### src/rtl/shift_add_multiplier.sv
// Sequential shift-and-add multiplier: WIDTH RUN cycles per product, optional
// two's-complement mode, valid/ready handshake on both the operand and the product side.
module shift_add_multiplier #(
    parameter int unsigned WIDTH     = 8,
    parameter int unsigned SIGNED_EN = 1
) (
    input  logic                 clk,
    input  logic                 rst,
    input  logic                 in_valid,
    output logic                 in_ready,
    input  logic [WIDTH-1:0]     a,
    input  logic [WIDTH-1:0]     b,
    input  logic                 signed_mode,
    output logic                 out_valid,
    input  logic                 out_ready,
    output logic [2*WIDTH-1:0]   p,
    output logic                 busy
);

    localparam int unsigned PW = 2 * WIDTH;
    localparam int unsigned CW = $clog2(WIDTH + 1);
    localparam logic        SIGNED_OK = (SIGNED_EN != 0);

    typedef enum logic [1:0] {
        S_IDLE = 2'd0,
        S_RUN  = 2'd1,
        S_DONE = 2'd2
    } state_t;

    state_t             r_state;
    state_t             w_state_next;

    logic [PW-1:0]      r_mcand;
    logic [WIDTH-1:0]   r_mplier;
    logic [PW-1:0]      r_acc;
    logic [CW-1:0]      r_cnt;
    logic               r_neg;
    logic [PW-1:0]      r_p;
    logic               r_in_ready;
    logic               r_out_valid;
    logic               r_busy;

    logic               w_eff_mode;
    logic               w_a_neg;
    logic               w_b_neg;
    logic [WIDTH-1:0]   w_a_mag;
    logic [WIDTH-1:0]   w_b_mag;
    logic [PW-1:0]      w_acc_step;
    logic [PW-1:0]      w_prod;
    logic               w_accept;
    logic               w_last_run;

    // Operand magnitudes; the most negative value maps to 2^(WIDTH-1) as an unsigned magnitude
    assign w_eff_mode = signed_mode & SIGNED_OK;
    assign w_a_neg    = w_eff_mode & a[WIDTH-1];
    assign w_b_neg    = w_eff_mode & b[WIDTH-1];
    assign w_a_mag    = w_a_neg ? (~a + WIDTH'(1)) : a;
    assign w_b_mag    = w_b_neg ? (~b + WIDTH'(1)) : b;

    assign w_accept   = (r_state == S_IDLE) && in_valid;
    assign w_last_run = (r_state == S_RUN) && (r_cnt == CW'(1));

    assign w_acc_step = r_acc + (r_mplier[0] ? r_mcand : PW'(0));
    assign w_prod     = r_neg ? (~w_acc_step + PW'(1)) : w_acc_step;

    // State register
    always_ff @(posedge clk) begin
        if (rst) begin
            r_state <= S_IDLE;
        end else begin
            r_state <= w_state_next;
        end
    end

    // Next-state logic
    always_comb begin
        w_state_next = r_state;
        case (r_state)
            S_IDLE: begin
                if (in_valid) begin
                    w_state_next = S_RUN;
                end
            end
            S_RUN: begin
                if (r_cnt == CW'(1)) begin
                    w_state_next = S_DONE;
                end
            end
            S_DONE: begin
                if (out_ready) begin
                    w_state_next = S_IDLE;
                end
            end
            default: begin
                w_state_next = S_IDLE;
            end
        endcase
    end

    // Handshake flags follow the next state so they are valid right after each edge
    always_ff @(posedge clk) begin
        if (rst) begin
            r_in_ready  <= 1'b1;
            r_out_valid <= 1'b0;
            r_busy      <= 1'b0;
        end else begin
            r_in_ready  <= (w_state_next == S_IDLE);
            r_out_valid <= (w_state_next == S_DONE);
            r_busy      <= (w_state_next != S_IDLE);
        end
    end

    // Datapath: multiplicand shifts left, multiplier shifts right, one bit per RUN cycle
    always_ff @(posedge clk) begin
        if (rst) begin
            r_mcand  <= '0;
            r_mplier <= '0;
            r_acc    <= '0;
            r_cnt    <= '0;
            r_neg    <= 1'b0;
            r_p      <= '0;
        end else if (w_accept) begin
            r_mcand  <= PW'(w_a_mag);
            r_mplier <= w_b_mag;
            r_acc    <= '0;
            r_cnt    <= CW'(WIDTH);
            r_neg    <= w_a_neg ^ w_b_neg;
        end else if (r_state == S_RUN) begin
            r_acc    <= w_acc_step;
            r_mcand  <= r_mcand << 1;
            r_mplier <= r_mplier >> 1;
            r_cnt    <= r_cnt - CW'(1);
            if (w_last_run) begin
                r_p <= w_prod;
            end
        end
    end

    assign in_ready  = r_in_ready;
    assign out_valid = r_out_valid;
    assign busy      = r_busy;
    assign p         = r_p;

endmodule

### config.mk
export PLATFORM = ihp-sg13g2
export DESIGN_NAME = shift_add_multiplier
export DESIGN_NICKNAME = d
export VERILOG_FILES = /design/src/rtl/shift_add_multiplier.sv
export SDC_FILE = /design/constraint.sdc
export NUM_CORES = 1
export LEC_CHECK = 0
export ABC_AREA = 1
export BUFFER_PORTS_ARGS = -buffer_cell sg13g2_buf_2
export CORE_UTILIZATION = 60
export CTS_BUF_LIST = sg13g2_buf_4 sg13g2_buf_8
export CTS_CLUSTER_SIZE = 5
export DETAILED_ROUTE_END_ITERATION = 10
export HOLD_SLACK_MARGIN = 0.03
export PLACE_DENSITY = 0.83
export SLEW_MARGIN = 20
export SYNTH_ARGS = -nofsm -noshare
export SYNTH_HDL_FRONTEND = slang
export SYNTH_SLANG_ARGS = --single-unit
### constraint.sdc
create_clock -name clk -period 2.28 [get_ports clk]
set_input_delay 0.456 -clock clk [delete_from_list [all_inputs] [get_ports clk]]
set_output_delay 0.456 -clock clk [all_outputs]
set_load 0.03 [all_outputs]
Word level (Yosys, flattened, before mapping)
Cells that the tools add are included.

word-level totals
  register bits after elaboration = 66
  input port bits = 21
  word-level logic and storage cells = 50

cells by class
  add/sub/neg operators = 5
  equality and inequality tests = 4
  muxes and demuxes = 14
  bitwise operators = 7
  reductions and logical operators = 8

operators with widths
  kind                     count
  $mux W8                  6
  $mux W16                 2
  $add A16 B1 Y16 const B  1
  $add A16 B16 Y16         1
  $add A8 B1 Y8 const B    2
  $not A16 Y16             1
  $not A8 Y8               2
  $mux W4                  2
  $mux W2                  3
  $pmux W2 S3              1
  $eq A2 B2 Y1 const B     2
  $eq A4 B1 Y1 const B     1
  $logic_not A2 Y1         2
  $reduce_bool A2 Y1       2
  $sub A4 B1 Y4 const B    1
  $reduce_and A3 Y1        1
  $and A1 B1 Y1            2
  $eq A2 B1 Y1 const B     1
  $logic_and A1 B1 Y1      2
  $reduce_or A2 Y1         1
  $not A1 Y1               1
  $xor A1 B1 Y1            1

Logic depth before layout (Yosys ltp)
Gate-level depths: netlist of the first run.

  word-level depth = 5
  mapped depth = 29
  depth with buffers taken out = 28

Worst setup path before layout of the first run
No wires, ideal clock.

  kind = register to register
  start = reg r_mplier[0]
  end = reg r_p[15] (netlist: p[15])
  arrival = 1.961 ns
  slack = 0.201 ns
  cell stages (with the launch flop) = 27
  buffers on the path = 1
  period minus slack after synthesis = 2.079 ns
  cells stage by stage = dfrbpq_1 > buf_8 > nand3_1 > o21ai_1 > nand2_2 > nand2_2 > nand2_1 > nand2_2 > nand2_2 > nand2_2 > xnor2_1 > nand3b_1 > nor2_2 > nand2_2 > nand2b_2 > nor2_2 > nand2_2 > nor2_2 > inv_2 > nor2_2 > nand2_2 > nand2_2 > nand2_2 > nand2_2 > nand2_2 > nor2b_2 > nor2b_2

between the ends
  longest elaborated chain between the ends = 5

ends and longest elaborated chain
  element                 RTL line  text
  from (decl)             34        logic [WIDTH-1:0] r_mplier;
  from (signal assigned)  124       r_mplier <= w_b_mag;
  from (signal assigned)  131       r_mplier <= r_mplier >> 1;
  $mux W16 (*)            63        assign w_acc_step = r_acc + (r_mplier[0] ? r_mcand : PW'(0));
  $add A16 B16 Y16 (*)    63
  $not A16 Y16            64        assign w_prod = r_neg ? (~w_acc_step + PW'(1)) : w_acc_step;
  $add A16 B1 Y16         64
  $mux W16 (*)            64
  to (signal assigned)    134       r_p <= w_prod;
  to (decl)               38        logic [PW-1:0] r_p;

Mark *: on every way between the ends. The rest lies on a longest branch, timed or not.
A chain may end at the register's enable or synchronous reset.

Final worst setup path of the first run
  start = reg r_mplier[0]
  end = reg r_p[6] (netlist: p[6])

The elaborated chain is that of the path after synthesis.

==> results of run 1 <==
==> layer usage <==
metal,vias up,global-route usage
Metal1,2033,-
Metal3,97,0.139
Metal2,1737,0.240
Metal4,0,0.000679
Metal5,-,0
==> final cells by class <==
cell class | instances | area, um^2 | share of cell area
Multi-Input combinational cell | 371 | 3470 | 0.398
Sequential cell | 65 | 3190 | 0.365
Timing Repair Buffer | 100 | 816 | 0.0935
Tie cell | 65 | 472 | 0.0540
Clock buffer | 17 | 392 | 0.0449
Inverter | 56 | 308 | 0.0353
Clock inverter | 15 | 81.6 | 0.00935
==> cell usage in the layout, fill, tap and decap left out, types with 2 or more instances in the layout <==
cell type,n
inv_1,69
a21o_1,5
nor2_2,4
dfrbpq_2,3
xor2_1,9
a21oi_2,2
buf_2,41
buf_1,58
tiehi,65
nand3b_1,4
nand2b_1,4
a21oi_1,70
nor3_1,9
nor2b_2,5
o21ai_1,82
xnor2_1,19
a22oi_1,2
inv_2,2
nand2_2,21
nand2_1,56
dfrbpq_1,62
nand3_1,25
nor2b_1,10
buf_8,17
nor2_1,38
or2_1,2
==> synth_stat cells <==
master,n
nand2b_1,4
nor2_1,38
nand2b_2,1
tiehi,1
buf_8,1
dfrbpq_1,65
a221oi_1,1
a22oi_1,2
and3_1,1
nand4_1,1
nand3_1,25
a21oi_1,71
inv_2,1
nand3b_1,4
o21ai_1,82
buf_2,1
a21o_1,5
xor2_1,9
nand2_1,59
nor2b_2,2
buf_1,20
nor2_2,4
inv_1,55
nor2b_1,13
a21oi_2,1
nand2_2,18
or2_1,2
nor3_1,9
xnor2_1,19
==> cell families after synthesis <==
logic type | share of synthesized area
compound gates | 0.211
xor+xnor | 0.0571
buf+inv | 0.0680
simple gates | 0.216
flops | 0.447
other cells | 0.00102
==> registers in the layout (all words and copies together), names as in the netlist <==
signal    flops
r_state       2
in_ready      1
r_mcand      16
busy          1
r_neg         1
r_cnt         4
r_acc        16
r_mplier      8
p            16
==> timing repair <==
item                       in CTS  in global routing
hold endpoints to repair        0                  0
setup endpoints to repair       2                  6
setup buffers                  14                 15
hold buffers                    0                  0
resized for setup               2                 13
pin swaps                       3                 11
==> metrics by stage <==
step                      total power [mW]  cell area, um^2  hold WS, ns  instances   util
after floorplan                       1.90             7590        0.279        579      -
after global placement                1.97             8000        0.294        629  0.697
after detailed placement              1.98             8000        0.308        629  0.697
after CTS                             2.90             8580        0.304        675  0.747
after global routing                  3.04             8730        0.301        689  0.761
final                                 2.92             8730        0.313        689  0.761
==> where the power goes <==
part,internal (mW),total [mW],switching (mW)
logic,0.143,0.374,0.231
registers,1.62,1.66,0.0345
clock network,0.548,0.892,0.345
total,2.31,2.92,0.610
==> worst max-delay path by stage <==
stage / from / cells past startpoint / endpoint
6_report: r_mplier[0] / 24 / p[6]
5_1_grt: r_mplier[0] / 25 / p[15]
4_1_cts: r_mplier[0] / 25 / p[15]
3_5_place_dp: r_mplier[0] / 23 / p[15]
3_3_place_gp: r_mplier[0] / 23 / p[15]
2_1_floorplan: r_mplier[0] / 26 / p[15]
==> worst max-delay path, stage by stage, from the launching register on <==
cell,delay (ns)
dfrbpq_2,0.23
nand3_1,0.12
o21ai_1,0.16
nand2_2,0.07
nand2_2,0.05
nand2_2,0.05
nand2_2,0.04
nand2_2,0.06
nand2_2,0.04
xnor2_1,0.14
nand3b_1,0.19
buf_1,0.11
buf_1,0.06
buf_1,0.06
buf_1,0.07
buf_1,0.07
buf_1,0.06
buf_1,0.06
buf_1,0.06
buf_1,0.07
buf_1,0.07
buf_2,0.08
nand2_2,0.03
xnor2_1,0.11
a21oi_1,0.08
==> flow_summary.json, run 1 <==
{
  "status": "finished with violations",
  "violations": "fanout limit, setup timing",
  "antenna_found_initial": 0,
  "die_w_um": 144,
  "ir_drop_mv": 6.80,
  "grt_pass1_wl_um": 21700,
  "num_rows": 28,
  "setup_tns_ns": -0.00951,
  "cts_tree": "built",
  "hold_end": "p[1]",
  "yosys-top-cells-area": "dfrbpq_1 (45%), o21ai_1 (10%), a21oi_1 (9.0%)",
  "ff2ff_path_depth": 24,
  "cts.sinks": 65,
  "synth_top_area_share": 0.447,
  "top_layer_used": "Metal4",
  "cap_violations": 0,
  "tap_cells": 0,
  "diodes": 0,
  "layout-drive-gt1-share": 0.141,
  "r2r-start": "r_mplier[0]",
  "layout-area-overhead-vs-synth_pct": 22.6,
  "ys_ff_latch": 65,
  "fmax_mhz": 437,
  "power_density_nw_per_um2": 335,
  "fanout_violations": 1,
  "vias_per_cell": 5.61,
  "pre_cts_ws_ns": -0.0138,
  "startpoint_type": "flip-flop",
  "nets": 697,
  "seq_area_frac_synth": 0.447,
  "coreArea_um2": 11500,
  "yosys_warnings": 1,
  "leakage_nw": 218,
  "report.final.slew_viol_count": 0,
  "hp-class": "in2reg",
  "initial_core_util": 0.620,
  "hold_start": "rst",
  "wl_per_cell_um": 19.8,
  "grt_pass1_vias": 3706,
  "worstSetupEndpointType": "flip-flop",
  "wl_metal3_um": 5650,
  "crit_required_ns": 2.49,
  "routed_wl_um": 13700,
  "cp_max_fo": 7,
  "ant_nets": 0,
  "drc": 0,
  "crit_type": "reg2reg",
  "rsz0062_at_grt": "yes",
  "timing.final.crit_period_ns": 2.29,
  "worst_pin_slew_ns": 0.311,
  "ctsRootBufferMaster": "buf_4",
  "synth_cells": 515,
  "clk_pin_slew_ns": 0.04,
  "via_count": 3867,
  "post-route-period-util": 1.00,
  "timing.rr.end": "p[6]",
  "skew_ns": 0.00449,
  "gp_congestion": 0.467,
  "drt_iter0_drc": 263,
  "numCtsBuffers": 17,
  "yosysUniqueCellTypes": 29,
  "port_buffers": 39,
  "clk_path_buf_depth": 2,
  "grt_usage": 0.0918,
  "cts_max_level": 4,
  "netlist_area_um2": 7120,
  "worstPathArrival_ns": 2.50,
  "grt_overflow_total": 0,
  "hpwl_um": 10200,
  "max_slew_margin": 0.876,
  "setup_violations": 1,
  "grt_max_degree": 17,
  "drt-metal2-wl_um": 7490,
  "yosysTopAreaCell": "dfrbpq_1",
  "clk_latency_ns": 0.33,
  "r2r_setup_slack_ns": -0.01,
  "die_area_um2": 20700,
  "avgSynthCellArea_um2": 13.8,
  "dieHeight_um": 144,
  "wl_metal4_um": 522,
  "n_fill_cell": 526,
  "num_io_pins": 40,
  "finalHoldViolations": 0,
  "hold_depth": 2,
  "drt_pass1_iterations": 4,
  "timing.final.ws_setup_ns": -0.00951
}
Note: power is estimated with default switching activity, not from simulation.
==> run 2, diff against run 1 <==
--- a/config.mk
+++ b/config.mk
@@ -7,12 +7,11 @@
 export LEC_CHECK = 0
 export ABC_AREA = 1
 export BUFFER_PORTS_ARGS = -buffer_cell sg13g2_buf_2
-export CORE_UTILIZATION = 60
+export CORE_UTILIZATION = 40
 export CTS_BUF_LIST = sg13g2_buf_4 sg13g2_buf_8
 export CTS_CLUSTER_SIZE = 5
 export DETAILED_ROUTE_END_ITERATION = 10
 export HOLD_SLACK_MARGIN = 0.03
-export PLACE_DENSITY = 0.83
 export SLEW_MARGIN = 20
 export SYNTH_ARGS = -nofsm -noshare
 export SYNTH_HDL_FRONTEND = slang
==> run 2 against run 1 <==
Compared with the run above:
- the run ends with fanout limit unresolved
- clock skew is 0.0014 ns higher
- final cell count is 0.58% lower
- sequential share of layout area increased by 0.097 points
- flip-flop and latch count is the same
- clock-buffer cell count unchanged
- die area grew 37%
- register-to-register slack improved by 0.12 ns
- critical path depth is 4 higher
- setup slack better by 0.12 ns
- sequential power is essentially flat
- largest power group unchanged
==> flow_summary.json, run 2 (synthesized netlist as in run 1, its figures left out) <==
{
  "ant_nets": 0,
  "finalHoldViolations": 0,
  "hp-class": "reg2reg",
  "p_sw_mw": 0.591,
  "drt_pass1_iterations": 4,
  "layout-area-overhead-vs-synth_pct": 22.4,
  "final_area_um2": 8720,
  "clk_path_buf_depth": 2,
  "layout_common_cells": "o21ai_1 (82), inv_1 (70), a21oi_1 (70)",
  "cpMostUsedCell": "nand2_2",
  "crit_required_ns": 2.50,
  "num_io_pins": 40,
  "antenna_found_initial": 0,
  "nets": 693,
  "routed_wl_um": 12800,
  "skew_ns": 0.00590,
  "slowest_delay_ns": 0.22,
  "status": "finished with violations",
  "grt-busiest-layer": "Metal2",
  "grt_pass1_wl_um": 21000,
  "cap_violations": 0,
  "numCtsBuffers": 17,
  "drt_iter0_drc": 194,
  "violations": "fanout limit",
  "die_area_um2": 28400,
  "cts_hold_buffers": 0,
  "ctsRootBufferMaster": "buf_4",
  "power_frac_clock": 0.309,
  "layout_commonest_cell": "o21ai_1",
  "dieHeight_um": 168,
  "crit_path_top_delay_cell": "dfrbpq_2",
  "diodes": 0,
  "crit_type": "reg2reg",
  "grt_max_degree": 17,
  "clk_pin_slew_ns": 0.03,
  "timing.final.crit_period_ns": 2.17,
  "power_frac_seq": 0.572,
  "startpoint_type": "flip-flop",
  "via_count": 3653,
  "power_density_nw_per_um2": 332,
  "gp_congestion": 0.441,
  "die_w_um": 168,
  "wl_per_cell_um": 18.7,
  "grt_pass1_vias": 3573,
  "clk_latency_ns": 0.33,
  "tap_cells": 0,
  "cts_max_level": 4,
  "cts_tree": "built",
  "layout-drive-gt1-share": 0.146,
  "power.internal_mw": 2.30,
  "rsz0062_at_grt": "yes",
  "final_cells": 685,
  "setup_tns_ns": 0,
  "worst_pin_slew_ns": 0.377,
  "port_buffers": 39,
  "fmax_mhz": 461,
  "leakage_nw": 551,
  "numPlacedInstances": 637,
  "report.final.slew_viol_count": 0,
  "power.total_mw": 2.89,
  "metal4_usage": 0,
  "place_area_um2": 8070,
  "initial_core_util": 0.417,
  "switching_share": 0.204,
  "use_metal2": 0.164,
  "worstSetupEndpointType": "flip-flop",
  "vias_per_cell": 5.33,
  "grt_usage": 0.0637,
  "setup_violations": 0,
  "post-route-period-util": 0.952,
  "cts.sinks": 65,
  "cp_max_fo": 6,
  "num_rows": 34,
  "hpwl_um": 9890,
  "pre_cts_ws_ns": 0.0920,
  "ir_drop_mv": 4.91,
  "drc": 0,
  "use_metal3": 0.0984,
  "worstPathArrival_ns": 2.39,
  "fanout_violations": 1,
  "timing.final.ws_setup_ns": 0.110,
  "coreArea_um2": 17100,
  "grt_overflow_total": 0,
  "max_slew_margin": 0.849,
  "p_comb_frac": 0.119
}
==> run 2: power groups by stage <==
stage / combinational (mW) / clock [mW] / sequential, mW
after floorplan: 0.231 / 0 / 1.67
after global placement: 0.320 / 0 / 1.67
after detailed placement: 0.323 / 0 / 1.67
after CTS: 0.325 / 0.919 / 1.65
after global routing: 0.391 / 0.978 / 1.66
final: 0.344 / 0.894 / 1.65
==> run 2: worst max-delay path: cells and delay by family, from the launching register on <==
| family | cells | cell delay (ns) |
|---|---|---|
| simple gates | 24 | 1.53 |
| flops | 1 | 0.22 |
| buf+inv | 3 | 0.20 |
| xor+xnor | 1 | 0.13 |
==> run 2: timing repair <==
action | in CTS | in global routing
setup endpoints to repair | 0 | 5
gates resized for setup | 0 | 16
setup buffers | 0 | 16
==> run 2: area by class of cell <==
cell class,instances,area [um^2]
clock inverters,15,81.6
clock buffers,17,392
fillers,1060,8370
repair buffers,96,787
inverters,56,307
multi-input cells,371,3490
flip-flops and latches,65,3190
tie cells,65,472
==> run 2: path summary, 6_finish.rpt <==
| check | startpoint | end | slack, ns | cells after the start |
|---|---|---|---|---|
| worst max register to register | r_mplier[0] | p[15] | 0.11 | 28 |
| worst max-delay path | r_mplier[0] | p[15] | 0.11 | 28 |
| worst min register to register | r_mcand[13] | r_mcand[14] | 0.31 | 2 |
| worst min-delay path | r_mcand[13] | r_mcand[14] | 0.31 | 2 |
==> run 2: layer usage <==
| layer | wire [um] | vias to the layer above | share of wire |
|---|---|---|---|
| Metal3 | 5270 | 60 | 0.41 |
| Metal4 | 315 | 2 | 0.025 |
| Metal2 | 7190 | 1574 | 0.56 |
| Metal5 | 8 | - | 0.00063 |
| Metal1 | - | 2017 | - |
==> run 2: per-stage QoR <==
step	utilization	hold WS, ns
3_3_place_gp	0.472	0.292
4_1_cts	0.500	0.313
2_1_floorplan	-	0.279
6_report	0.510	0.308
3_5_place_dp	0.472	0.303
5_1_grt	0.510	0.297
==> run 3, diff against run 2 <==
--- a/config.mk
+++ b/config.mk
@@ -12,6 +12,7 @@
 export CTS_CLUSTER_SIZE = 5
 export DETAILED_ROUTE_END_ITERATION = 10
 export HOLD_SLACK_MARGIN = 0.03
+export SETUP_SLACK_MARGIN = 0.5
 export SLEW_MARGIN = 20
 export SYNTH_ARGS = -nofsm -noshare
 export SYNTH_HDL_FRONTEND = slang
==> run 3 against run 2 <==
Compared with the run above:
- the flow still finishes with violations (fanout limit)
- combinational power increased by 1%
- clock skew about the same
- flip-flop and latch count stayed put
- sequential share of layout area shrank 0.42 points
- critical endpoint unchanged
- setup slack improved by 0.024 ns
- worst hold slack is essentially flat
- critical path type unchanged
- clock-buffer cell count unchanged
- non-clock buffer count up 6
==> flow_summary.json, run 3 (synthesized netlist as in run 1, its figures left out) <==
{
  "status": "finished with violations",
  "violations": "fanout limit",
  "numPlacedInstances": 628,
  "wl_metal3_um": 5230,
  "cts_hold_buffers": 0,
  "place_area_um2": 8000,
  "gp_congestion": 0.441,
  "ir_drop_mv": 3.35,
  "grt_max_degree": 17,
  "num_io_pins": 40,
  "layout_common_cells": "o21ai_1 (82), inv_1 (66), a21oi_1 (65), tiehi (65), dfrbpq_1 (63)",
  "layout-drive-gt1-share": 0.168,
  "use_metal3": 0.0958,
  "drt-metal2-wl_um": 7470,
  "worstPathCellList": "nand3_1 > o21ai_1 > buf_1 > xor2_1 > inv_2 > nand4_1 > nand3b_1 > nor2_2 > nand2_2 > nand2b_2 > nor2_2 > nand2_2 > nor2_2 > inv_2 > nor2_2 > nand2_2 > nand2_2 > nand2_2 > nand2_2 > nand2_2 > nor2b_2 > nor2b_2",
  "power_density_nw_per_um2": 329,
  "final_area_um2": 8810,
  "hpwl_um": 10000,
  "clk_pin_slew_ns": 0.03,
  "metal4_usage": 0.00353,
  "nets": 699,
  "use_metal2": 0.171,
  "num_rows": 34,
  "setup_violations": 0,
  "skew_ns": 0.00612,
  "grt_overflow_total": 0,
  "cap_violations": 0,
  "slowest_delay_ns": 0.21,
  "final_cells": 691,
  "max_slew_margin": 0.811,
  "hp-class": "reg2reg",
  "dieHeight_um": 168,
  "n_fill_cell": 1012,
  "grt_pass1_wl_um": 21600,
  "cts_tree": "built",
  "fmax_mhz": 466,
  "tap_cells": 0,
  "die_area_um2": 28400,
  "seq_area_um2": 3190,
  "clk_path_buf_depth": 2,
  "report.final.slew_viol_count": 0,
  "crit_path_top_delay_cell": "dfrbpq_1",
  "multi_input_area_um2": 3530,
  "drt_iter0_drc": 152,
  "grt-busiest-layer": "Metal2",
  "startpoint_type": "flip-flop",
  "routed_wl_um": 13200,
  "crit_required_ns": 2.50,
  "timing.final.crit_period_ns": 2.15,
  "rsz0062_at_grt": "yes",
  "layout-area-overhead-vs-synth_pct": 23.6,
  "clk_latency_ns": 0.34,
  "wl_per_cell_um": 19.1,
  "port_buffers": 39,
  "setup_tns_ns": 0,
  "ctsRootBufferMaster": "buf_4",
  "numCtsBuffers": 17,
  "worst_pin_slew_ns": 0.474,
  "drt_pass1_iterations": 4,
  "drc": 0,
  "layout_commonest_cell": "o21ai_1",
  "worstPathArrival_ns": 2.36,
  "via_count": 3670,
  "worstSetupEndpointType": "flip-flop",
  "coreArea_um2": 17100,
  "cpMostUsedCell": "nand2_2",
  "initial_core_util": 0.417,
  "ant_nets": 0,
  "cts_max_level": 4,
  "grt_pass1_vias": 3631,
  "timing.final.ws_setup_ns": 0.134,
  "power.total_mw": 2.90,
  "r2r_setup_slack_ns": 0.13,
  "die_w_um": 168,
  "cp_max_fo": 4,
  "hold_ws_ns": 0.307,
  "pre_cts_ws_ns": -0.0564,
  "cts.sinks": 65,
  "final_util": 0.515,
  "wl_metal4_um": 492,
  "finalHoldViolations": 0,
  "vias_per_cell": 5.31,
  "post-route-period-util": 0.941,
  "leakage_nw": 556,
  "fanout_violations": 1,
  "antenna_found_initial": 0,
  "grt_usage": 0.0654,
  "diodes": 0,
  "crit_type": "reg2reg"
}
==> run 3: metal layers <==
metal,part of all wire,up-vias
Metal4,0.037,5
Metal1,-,2027
Metal3,0.40,67
Metal2,0.57,1571
Metal5,0.0014,-
==> run 3: critical path, delay by kind of cell, from the launching register on <==
kind                   cells  cell delay [ns]
buffers and inverters      3             0.22
XOR/XNOR                   1             0.09
flip-flops                 1             0.21
AO/OA/AOI/OAI              1             0.15
AND/OR/NAND/NOR           17             1.36
==> run 3: final cells by class <==
class,count,area share
clock buffer,17,0.0445
clock inverter,15,0.00927
inverter,56,0.0361
multi-input combinational,371,0.401
sequential,65,0.362
tie,65,0.0536
timing repair buffer,102,0.0933
==> run 3: power by group <==
part | total [mW] | internal, mW | switching (mW)
Sequential | 1.65 | 1.62 | 0.0317
Combinational | 0.349 | 0.129 | 0.220
Clock | 0.897 | 0.548 | 0.349
Total | 2.90 | 2.30 | 0.601
==> run 3: repair_timing <==
action                     CTS  global route
resized for setup           18            14
pin swaps                   17            11
setup endpoints to repair   13            14
setup buffers               19            12
==> run 3: final timing paths <==
check / cells past startpoint / from / end
setup / recovery: 22 / r_mcand[0] / p[15]
hold / removal: 2 / r_mcand[13] / r_mcand[14]
setup reg to reg: 22 / r_mcand[0] / p[15]
hold reg to reg: 2 / r_mcand[13] / r_mcand[14]
